`src/rtl/fft_pkg.sv`:
```
// fft_pkg: shared FFT defaults and the bit-reversal helper
package fft_pkg;
  localparam int WIDTH_DEF = 16;
  localparam int LOG2N_DEF = 4;
  function automatic logic [15:0] bitrev(input logic [15:0] k, input int n);
    logic [15:0] r;
    r = '0;
    for (int i = 0; i < n; i++) r[4'(i)] = k[4'(n - 1 - i)];
    return r;
  endfunction
endpackage

```
`src/rtl/fft_pp_bank.sv`:
```
// fft_pp_bank: one ping-pong bank, 2**AW x DW, synchronous write, combinational read
// ports: clk; we/waddr/wdata write port; raddr/rdata read port
module fft_pp_bank #(
  parameter int DW = 32,
  parameter int AW = 4
) (
  input  logic          clk,
  input  logic          we,
  input  logic [AW-1:0] waddr,
  input  logic [DW-1:0] wdata,
  input  logic [AW-1:0] raddr,
  output logic [DW-1:0] rdata
);
  logic [DW-1:0] mem [2**AW];
  always_ff @(posedge clk) if (we) mem[waddr] <= wdata;
  assign rdata = mem[raddr];
endmodule

```
`src/rtl/fft_bitrev_reorder.sv`:
```
// fft_bitrev_reorder: converts bit-reversed FFT output frames to natural order via two ping-pong banks
// ports: clk, rst (async, active-high); i_valid/o_ready/i_data_r/i_data_c input stream;
//        o_valid/i_ready/o_data_r/o_data_c/o_last natural-order output stream
module fft_bitrev_reorder
  import fft_pkg::*;
#(
  parameter int WIDTH = WIDTH_DEF,
  parameter int LOG2N = LOG2N_DEF
) (
  input  logic             clk,
  input  logic             rst,
  input  logic             i_valid,
  input  logic [WIDTH-1:0] i_data_r,
  input  logic [WIDTH-1:0] i_data_c,
  output logic             o_ready,
  output logic             o_valid,
  output logic [WIDTH-1:0] o_data_r,
  output logic [WIDTH-1:0] o_data_c,
  output logic             o_last,
  input  logic             i_ready
);
  localparam logic IDLE = 1'b0;
  localparam logic DRAIN = 1'b1;
  localparam logic [LOG2N-1:0] AMAX = '1;
  logic [1:0] full, full_nxt, avail;
  logic wbank, rbank, state, in_fire, wdone, cont, cb, nxt_bank, load, adv;
  logic [LOG2N-1:0] wcnt, waddr, raddr, nxt_addr;
  logic [2*WIDTH-1:0] rdata [2];
  assign o_ready = !full[wbank];
  assign o_valid = state == DRAIN;
  assign in_fire = i_valid && o_ready;
  assign wdone = in_fire && wcnt == AMAX;
  assign waddr = LOG2N'(bitrev(16'(wcnt), LOG2N));
  // a bank completing this edge already holds natural index 0, so it can be presented at once
  assign avail = full | (wdone ? (wbank ? 2'b10 : 2'b01) : 2'b00);
  assign cont = o_valid && !o_last;
  assign cb = o_valid ? !rbank : rbank;
  assign nxt_bank = cont ? rbank : cb;
  assign nxt_addr = cont ? raddr + 1'b1 : '0;
  assign load = cont || avail[cb];
  assign adv = !o_valid || i_ready;
  always_comb begin
    full_nxt = full;
    if (o_valid && i_ready && o_last) full_nxt[rbank] = 1'b0;
    if (wdone) full_nxt[wbank] = 1'b1;
  end
  for (genvar b = 0; b < 2; b++) begin : g_bank
    fft_pp_bank #(.DW(2 * WIDTH), .AW(LOG2N)) u_bank (
      .clk   (clk),
      .we    (in_fire && wbank == 1'(b)),
      .waddr (waddr),
      .wdata ({i_data_r, i_data_c}),
      .raddr (nxt_addr),
      .rdata (rdata[b])
    );
  end
  always_ff @(posedge clk or posedge rst) begin
    if (rst) begin
      full <= '0;
      wbank <= 1'b0;
      wcnt <= '0;
      rbank <= 1'b0;
      raddr <= '0;
      state <= IDLE;
      o_last <= 1'b0;
      o_data_r <= '0;
      o_data_c <= '0;
    end else begin
      full <= full_nxt;
      if (in_fire) wcnt <= wcnt + 1'b1;
      if (wdone) wbank <= !wbank;
      if (adv) begin
        state <= load ? DRAIN : IDLE;
        rbank <= nxt_bank;
        o_last <= load && nxt_addr == AMAX;
        if (load) begin
          {o_data_r, o_data_c} <= rdata[nxt_bank];
          raddr <= nxt_addr;
        end
      end
    end
  end
endmodule

```
`config.mk`:
```
export PLATFORM = asap7
export DESIGN_NAME = fft_bitrev_reorder
export DESIGN_NICKNAME = d
export VERILOG_FILES = /design/src/rtl/fft_pkg.sv /design/src/rtl/fft_pp_bank.sv /design/src/rtl/fft_bitrev_reorder.sv
export SDC_FILE = /design/constraint.sdc
export NUM_CORES = 1
export LEC_CHECK = 0
export ABC_CLOCK_PERIOD_IN_PS = 1080
export BUFFER_PORTS_ARGS = -buffer_cell BUFx2_ASAP7_75t_R
export CORE_AREA = 1 1 33.4 33.6
export CORNER = TC
export DETAILED_ROUTE_END_ITERATION = 16
export DIE_AREA = 0 0 34.4 34.6
export GPL_ROUTABILITY_DRIVEN = 0
export GPL_TIMING_DRIVEN = 0
export PLACE_DENSITY = 0.84
export SYNTH_ARGS = -nofsm -noshare
export SYNTH_HDL_FRONTEND = slang
export SYNTH_SLANG_ARGS = --single-unit
export TNS_END_PERCENT = 50
```
`constraint.sdc`:
```
# times in ps, capacitances in fF
create_clock -name clk -period 1080 [get_ports clk]
set_clock_uncertainty 15 [all_clocks]
set_input_delay 54 -clock clk [delete_from_list [all_inputs] [get_ports clk]]
set_output_delay 54 -clock clk [all_outputs]
set_load 1 [all_outputs]
```
==> results of run 1 <==
report_power, final:
part | internal [W] | switching (W)
Sequential | 0.00198 | 0.000325
Clock | 0.000422 | 0.000416
Combinational | 0.00121 | 0.00116
what timing repair did:
action | CTS | global route
hold endpoints to repair | 396 | 1
hold buffers | 135 | 1
setup buffers | 0 | 0
per-layer routing:
layer  part of all wire  global-route usage  vias up
M1                    -                   -    17400
M2                 0.29               0.440    27500
M3                 0.45               0.386     5571
M4                 0.22               0.119      637
M5                0.038              0.0479       67
M6               0.0034             0.00205        7
M7              0.00039                   0        -
logic make-up after synthesis:
family,after synthesis
DFF,1070
xor gates and xnor gates,7
AOI/OAI and AO/OA,1819
other,1
and+or+nand+nor,1336
buffers and inverters,567
flip-flops by register name, indices dropped and copies added, names as in the netlist, 2 cells and up:
register and count:
g_bank.u_bank.mem 1024, full 2, o_data_r 16, raddr 4, wcnt 4, o_data_c 16
cells in the final DEF, fill, tap and decap left out, types with 2 or more instances in the layout:
cell type    instances
OA21x2             103
DFFHQNx1          1024
BUFx10               5
AO32x1              40
DFFASRHQNx1         46
OA22x2             186
OR2x2                4
OA33x2              24
AOI221x1             4
BUFx24               4
AOI22x1             23
BUFx2              710
TIEHIx1             46
AOI211x1            25
AO22x1              24
NAND2x1            122
BUFx8                5
OAI22x1             50
AO221x1             50
AND3x1              33
AO21x1            1045
OAI21x1              4
BUFx6f               4
XNOR2x2              5
AND4x1              15
NOR2x1             969
AND2x2             134
OR3x1               42
AND5x1               2
INVx3               12
OR4x1                8
INVx1               45
OA222x2            125
XOR2x2               2
AOI21x1             48
BUFx16f             51
BUFx3               19
BUFx4f              11
OA211x2             67
synth_stat cells, drive strengths merged:
master     number  area share
AO21         1045        0.14
DFFHQN       1024        0.44
NOR2          970        0.13
BUF           519       0.057
OA22          186       0.040
AND2          135       0.018
OA222         125       0.032
NAND2         123       0.016
OA21          103       0.016
OA211          67       0.012
AO221          50       0.011
OAI22          50       0.011
AOI21          48      0.0083
INV            48      0.0032
DFFASRHQN      46       0.026
OR3            42      0.0054
AO32           41      0.0071
AND3           33      0.0043
AOI211         25      0.0065
AO22           24      0.0047
OA33           24      0.0052
AOI22          23      0.0050
AND4           16      0.0024
OR4             8      0.0012
OR2             5     0.00078
XNOR2           5      0.0012
AOI221          4      0.0012
OAI21           4     0.00069
AND5            2     0.00035
XOR2            2     0.00048
NAND3           1     0.00024
NOR3            1     0.00024
TIEHI           1    0.000065
area by class of cell:
| cell class | count | area, sq um |
|---|---|---|
| fillers | 5073 | 324 |
| multi-input cells | 3162 | 318 |
| flip-flops and latches | 1070 | 316 |
| plain buffers | 519 | 38.4 |
| clock buffers | 84 | 21.6 |
| repair buffers | 206 | 15.3 |
| well taps | 301 | 8.78 |
| inverters | 48 | 2.17 |
| tie cells | 46 | 2.01 |
| clock inverters | 13 | 1.30 |
stage by stage:
step                      cell area (sq um)  hold WS [ps]  total power (W)
after global routing                    724         0.282          0.00560
final                                   724          2.93          0.00552
after global placement                  691          49.7          0.00460
after floorplan                         677          40.1          0.00417
after detailed placement                691          49.7          0.00462
after CTS                               724        0.0192          0.00544
worst min-delay path, cell delays in order:
cell and delay (ps):
BUFx2 15, BUFx2 18, BUFx2 21, BUFx2 20
AO21x1 20
worst min-delay path by stage:
stage | cells after the start | start | slack [ps] | end
after floorplan | 1 | o_data_c[2] | 40 | o_data_c[2]
after global placement | 2 | g_bank[0].u_bank.mem[15][29] | 50 | g_bank[0].u_bank.mem[15][29]
after detailed placement | 2 | g_bank[1].u_bank.mem[15][11] | 50 | g_bank[1].u_bank.mem[15][11]
after CTS | 4 | i_data_c[4] | 0.02 | g_bank[0].u_bank.mem[1][4]
after global routing | 4 | i_data_c[2] | 0.3 | g_bank[0].u_bank.mem[1][2]
final | 5 | i_data_r[12] | 3 | g_bank[0].u_bank.mem[2][28]
==> results.sh, run 1 <==
export IMPL_arrival_ps=526
export IMPL_cts_root_buf="BUFx8"
export IMPL_grt_pass1_wl_um=28600
export IMPL_worst_path_stages=10
export IMPL_end_kind="flip-flop"
export IMPL_wl_per_cell_um=3.81
export IMPL_grt_max_degree=30
export IMPL_die_area_sq_mm=0.00119
export IMPL_worst_pin_slew_ps=111
export IMPL_hold_viol_final=0
export IMPL_fmax_mhz=2230
export IMPL_m4_length_um=4550
export IMPL_n_antenna_cell=0
export IMPL_slowest_stage="DFFASRHQNx1"
export IMPL_synth_compound_area_frac=0.295
export IMPL_critPathMaxStageDelay_ps=61
export IMPL_netlist_instances=4800
export IMPL_relSlewSlack=0.654
export IMPL_area_growth_pct=7.25
export IMPL_setup_tns_final_ps=0
export IMPL_routed_via_density=9.40
export IMPL_drt_iter0_drc=1598
export IMPL_cellPowerDensity_mw_per_mm2=7620
export IMPL_r2r_slack_ps=631
export IMPL_insertion_delay_ps=118
export IMPL_r2r_end="o_data_c[13]"
export IMPL_critPathRequiredTime_ps=1157
export IMPL_wl_m2_um=5970
export IMPL_cp_start_kind="flip-flop"
export IMPL_reg2regPathDepth=10
export IMPL_status="finished, final reports clean"
export IMPL_synth_xor_area_frac=0.00166
export IMPL_leakage_nw=610
export IMPL_grt_use_total=0.201
export IMPL_coreArea_sq_mm=0.00105
export IMPL_route_vias_total=51200
export IMPL_synth_fa_ha_area_frac=0
export IMPL_finalNonFillerCells=5449
export IMPL_ioPinCount=71
export IMPL_portBuffers=69
export IMPL_hp_class="in2reg"
export IMPL_die_w_um=34.4
export IMPL_worstSetupPathType="reg2reg"
export IMPL_start_util=0.644
export IMPL_synth_cell_types=42
export IMPL_drv_cap=0
export IMPL_firstDrtPassIters=5
export IMPL_overflow=0
export IMPL_peakVddDrop_uv=4180
export IMPL_fin_nets=5143
export IMPL_path_buf_inv=4
export IMPL_syn_area_sq_um=675
export IMPL_setup_slack_ps=631
export IMPL_cts_made_buffers=54
export IMPL_startpoint="raddr[1]"
export IMPL_clk_pin_slew_worst_paths_ps=19
export IMPL_rr_startpoint="raddr[1]"
export IMPL_cp_cell_sequence="BUFx6f > INVx1 > NAND2x1 > BUFx2 > BUFx2 > OA22x2 > OA211x2 > AOI21x1 > AOI21x1 > AOI22x1"
export IMPL_fin_crit_ps=449
export IMPL_slew_viol_final=0
export IMPL_die_height_um=34.6
export IMPL_post_cts_resized=0
export IMPL_crit_family="buffers and inverters"
export IMPL_m3WireLength_um=9380
export IMPL_ant_nets=0
export IMPL_drive_above_1_share=0.288
export IMPL_first_global_vias=42900
export IMPL_dp_cells=5216
export IMPL_h_tree_depth=2
export IMPL_yosysSeqAreaShare=0.468
export IMPL_cts_tree="done"
export IMPL_synth_seq_cells=1070
export IMPL_yosys_warnings=1
export IMPL_drt_total_wl_um=20800
export IMPL_fin_crit_sh=0.416
export IMPL_cts_sink_count=1070
export IMPL_place_hpwl_um=14900
export IMPL_cp_endpoint="o_data_c[13]"
export IMPL_synth_simple_gate_area_frac=0.174
export IMPL_worstPathMaxFanout=10
export IMPL_final_core_util=0.691
export IMPL_rsz0062_at_grt="no"
export IMPL_setup_viol_count_final=0
export IMPL_rows=120
export IMPL_synth_comb_area_leader="compound AO/OA/AOI/OAI gates"
export IMPL_avgSynthCellArea_sq_um=0.141
export IMPL_drc=0
export IMPL_cts_buffer_depth=3
export IMPL_pre_cts_slack_ps=641
Power figures use the tool's default switching activity.
==> inputs of run 2 (changes only) <==
--- a/config.mk
+++ b/config.mk
@@ -5,15 +5,15 @@
 export SDC_FILE = /design/constraint.sdc
 export NUM_CORES = 1
 export LEC_CHECK = 0
-export ABC_CLOCK_PERIOD_IN_PS = 1080
+export ABC_CLOCK_PERIOD_IN_PS = 380
 export BUFFER_PORTS_ARGS = -buffer_cell BUFx2_ASAP7_75t_R
-export CORE_AREA = 1 1 33.4 33.6
+export CORE_AREA = 1 1 35.6 35.8
 export CORNER = TC
 export DETAILED_ROUTE_END_ITERATION = 16
-export DIE_AREA = 0 0 34.4 34.6
+export DIE_AREA = 0 0 36.6 36.8
 export GPL_ROUTABILITY_DRIVEN = 0
 export GPL_TIMING_DRIVEN = 0
-export PLACE_DENSITY = 0.84
+export PLACE_DENSITY = 0.78
 export SYNTH_ARGS = -nofsm -noshare
 export SYNTH_HDL_FRONTEND = slang
 export SYNTH_SLANG_ARGS = --single-unit
==> constraint.sdc (replaced) <==
# times in ps, capacitances in fF
create_clock -name clk -period 380 [get_ports clk]
set_clock_uncertainty 15 [all_clocks]
set_input_delay 19 -clock clk [delete_from_list [all_inputs] [get_ports clk]]
set_output_delay 19 -clock clk [all_outputs]
set_load 1 [all_outputs]
==> run 2 against run 1 <==
Compared with the run above:
- the flow now finishes with violations (setup timing)
- critical path depth fell by 1
- sequential cell count stayed put
- register-to-register slack worse by 650 ps
- combinational power rose to 3.0 times the previous value
- critical path type unchanged
==> results.sh, run 2 (synthesized netlist as in run 1, its figures left out) <==
export IMPL_fin_area_sq_um=742
export IMPL_rsz0062_at_grt="yes"
export IMPL_worst_pin_slew_ps=113
export IMPL_drc=0
export IMPL_fin_nets=5246
export IMPL_m3WireLength_um=9900
export IMPL_insertion_delay_ps=117
export IMPL_die_w_um=36.6
export IMPL_place_hpwl_um=15300
export IMPL_critPathRequiredTime_ps=454
export IMPL_violations="setup timing"
export IMPL_grt_use_total=0.184
export IMPL_cts_made_buffers=55
export IMPL_fin_crit_sh=1.05
export IMPL_critPathMaxStageDelay_ps=66
export IMPL_h_tree_depth=2
export IMPL_setup_viol_count_final=53
export IMPL_cts_tree="done"
export IMPL_m4_length_um=4250
export IMPL_place_area_sq_um=692
export IMPL_crit_family="compound AO/OA/AOI/OAI gates"
export IMPL_reg_top3="g_bank.u_bank.mem: 1024 flops, o_data_c: 16 flops, o_data_r: 16 flops"
export IMPL_slew_viol_final=0
export IMPL_cp_start_kind="flip-flop"
export IMPL_worstPathMaxFanout=6
export IMPL_first_global_vias=43000
export IMPL_leakage_nw=639
export IMPL_area_growth_pct=9.93
export IMPL_hp_class="in2reg"
export IMPL_wl_per_cell_um=3.86
export IMPL_ant_nets=0
export IMPL_cts_root_buf="BUFx8"
export IMPL_grt_max_degree=25
export IMPL_final_cell_mix="AO21x1, DFFHQNx1, NOR2x1"
export IMPL_portBuffers=69
export IMPL_cp_cell_sequence="BUFx3 > NAND2x2 > OR3x2 > BUFx6f > OA22x2 > OA211x2 > OR3x1 > OA211x2 > AOI21x1"
export IMPL_dp_cells=5237
export IMPL_start_util=0.565
export IMPL_grt_pass1_wl_um=29300
export IMPL_route_vias_total=51700
export IMPL_drive_above_1_share=0.307
export IMPL_top_register="g_bank.u_bank.mem"
export IMPL_drt_iter0_drc=1420
export IMPL_relSlewSlack=0.647
export IMPL_die_height_um=36.8
export IMPL_status="complete, but fails checks"
export IMPL_die_area_sq_mm=0.00135
export IMPL_path_buf_inv=2
export IMPL_firstDrtPassIters=5
export IMPL_slowest_stage="DFFASRHQNx1"
export IMPL_startpoint="raddr[0]"
export IMPL_clk_pin_slew_worst_paths_ps=19
export IMPL_rows=128
export IMPL_peakVddDrop_uv=8540
export IMPL_final_common_cell="AO21x1"
export IMPL_wl_m2_um=6510
export IMPL_setup_tns_final_ps=-448
export IMPL_end_kind="flip-flop"
export IMPL_overflow=0
export IMPL_fmax_mhz=2500
export IMPL_worstSetupPathType="reg2reg"
export IMPL_drv_cap=0
export IMPL_worst_path_most_repeated_cell="OA211x2"
export IMPL_routed_via_density=9.27
export IMPL_n_antenna_cell=0
export IMPL_rr_startpoint="raddr[0]"
export IMPL_ioPinCount=71
export IMPL_cts_sink_count=1070
export IMPL_finalNonFillerCells=5577
export IMPL_cts_buffer_depth=3
export IMPL_fin_crit_ps=401
export IMPL_drt_total_wl_um=21500
export IMPL_min_delay_start="i_data_r[9]"
export IMPL_setup_slack_ps=-20.7
export IMPL_coreArea_sq_mm=0.00119
export IMPL_largest_register_ffs=1024
export IMPL_hold_viol_final=0
export IMPL_cellPowerDensity_mw_per_mm2=21700
export IMPL_arrival_ps=475
## run 2: worst reg2reg max path: cells and delay by family (launching register included)
family | cells | stage delay, ps
flip-flops | 1 | 66
AND/OR/NAND/NOR | 3 | 94
buffers and inverters | 2 | 59
AO/OA/AOI/OAI | 4 | 140
## run 2: worst paths after layout
check / cells past startpoint / endpoint / slack [ps]
min: 7 / g_bank[0].u_bank.mem[1][25] / 7
max in group asynchronous: 11 / wcnt[3] / 217
max: 9 / o_data_c[15] / -21
min reg2reg: 1 / o_data_c[4] / 51
min in group asynchronous: 9 / o_data_r[2] / 18
max reg2reg: 9 / o_data_c[15] / -21
## run 2: power by group
part | internal (W) | switching (W)
sequential | 0.00562 | 0.000918
clock | 0.00130 | 0.00120
combinational | 0.00368 | 0.00339
total | 0.0106 | 0.00550
## run 2: through the flow
stage | util | power, W | hold WS, ps | setup slack, ps
floorplan | - | 0.0119 | 12.2 | 25.7
global placement | 0.579 | 0.0131 | 35.8 | -62.8
detailed placement | 0.579 | 0.0132 | 23.4 | -62.9
CTS | 0.618 | 0.0158 | 0.153 | -12.0
global route | 0.621 | 0.0163 | 0.557 | -17.4
finish | 0.621 | 0.0161 | 6.54 | -20.7
## run 2: timing repair
| item | 4_1_cts | 5_1_grt |
|---|---|---|
| cloned | 3 | 3 |
| setup buffers | 23 | 11 |
| gates resized for setup | 240 | 73 |
| endpoints found under the setup margin | 293 | 372 |
| hold endpoints to repair | 1088 | 1 |
| hold buffers | 197 | 1 |
| pin swaps | 17 | 21 |
## run 2: area by class of cell
type                            count  area, sq um
Tie cell                           46         2.01
Clock buffer                       94         23.5
Timing Repair Buffer              308         23.8
Clock inverter                      9         1.05
Sequential cell                  1070          316
Inverter                           48         2.23
Fill cell                        5850          453
Multi-Input combinational cell   3163          319
Buffer                            518         44.8
Tap cell                          321         9.36
## run 2: per-layer routing
metal	track usage	vias to the layer above	part of all wire
M1	-	17600	-
M2	0.398	28300	0.30
M3	0.360	5232	0.46
M4	0.101	515	0.20
M5	0.0404	50	0.036
M6	0.00466	6	0.0042
M7	0.00140	-	0.00084
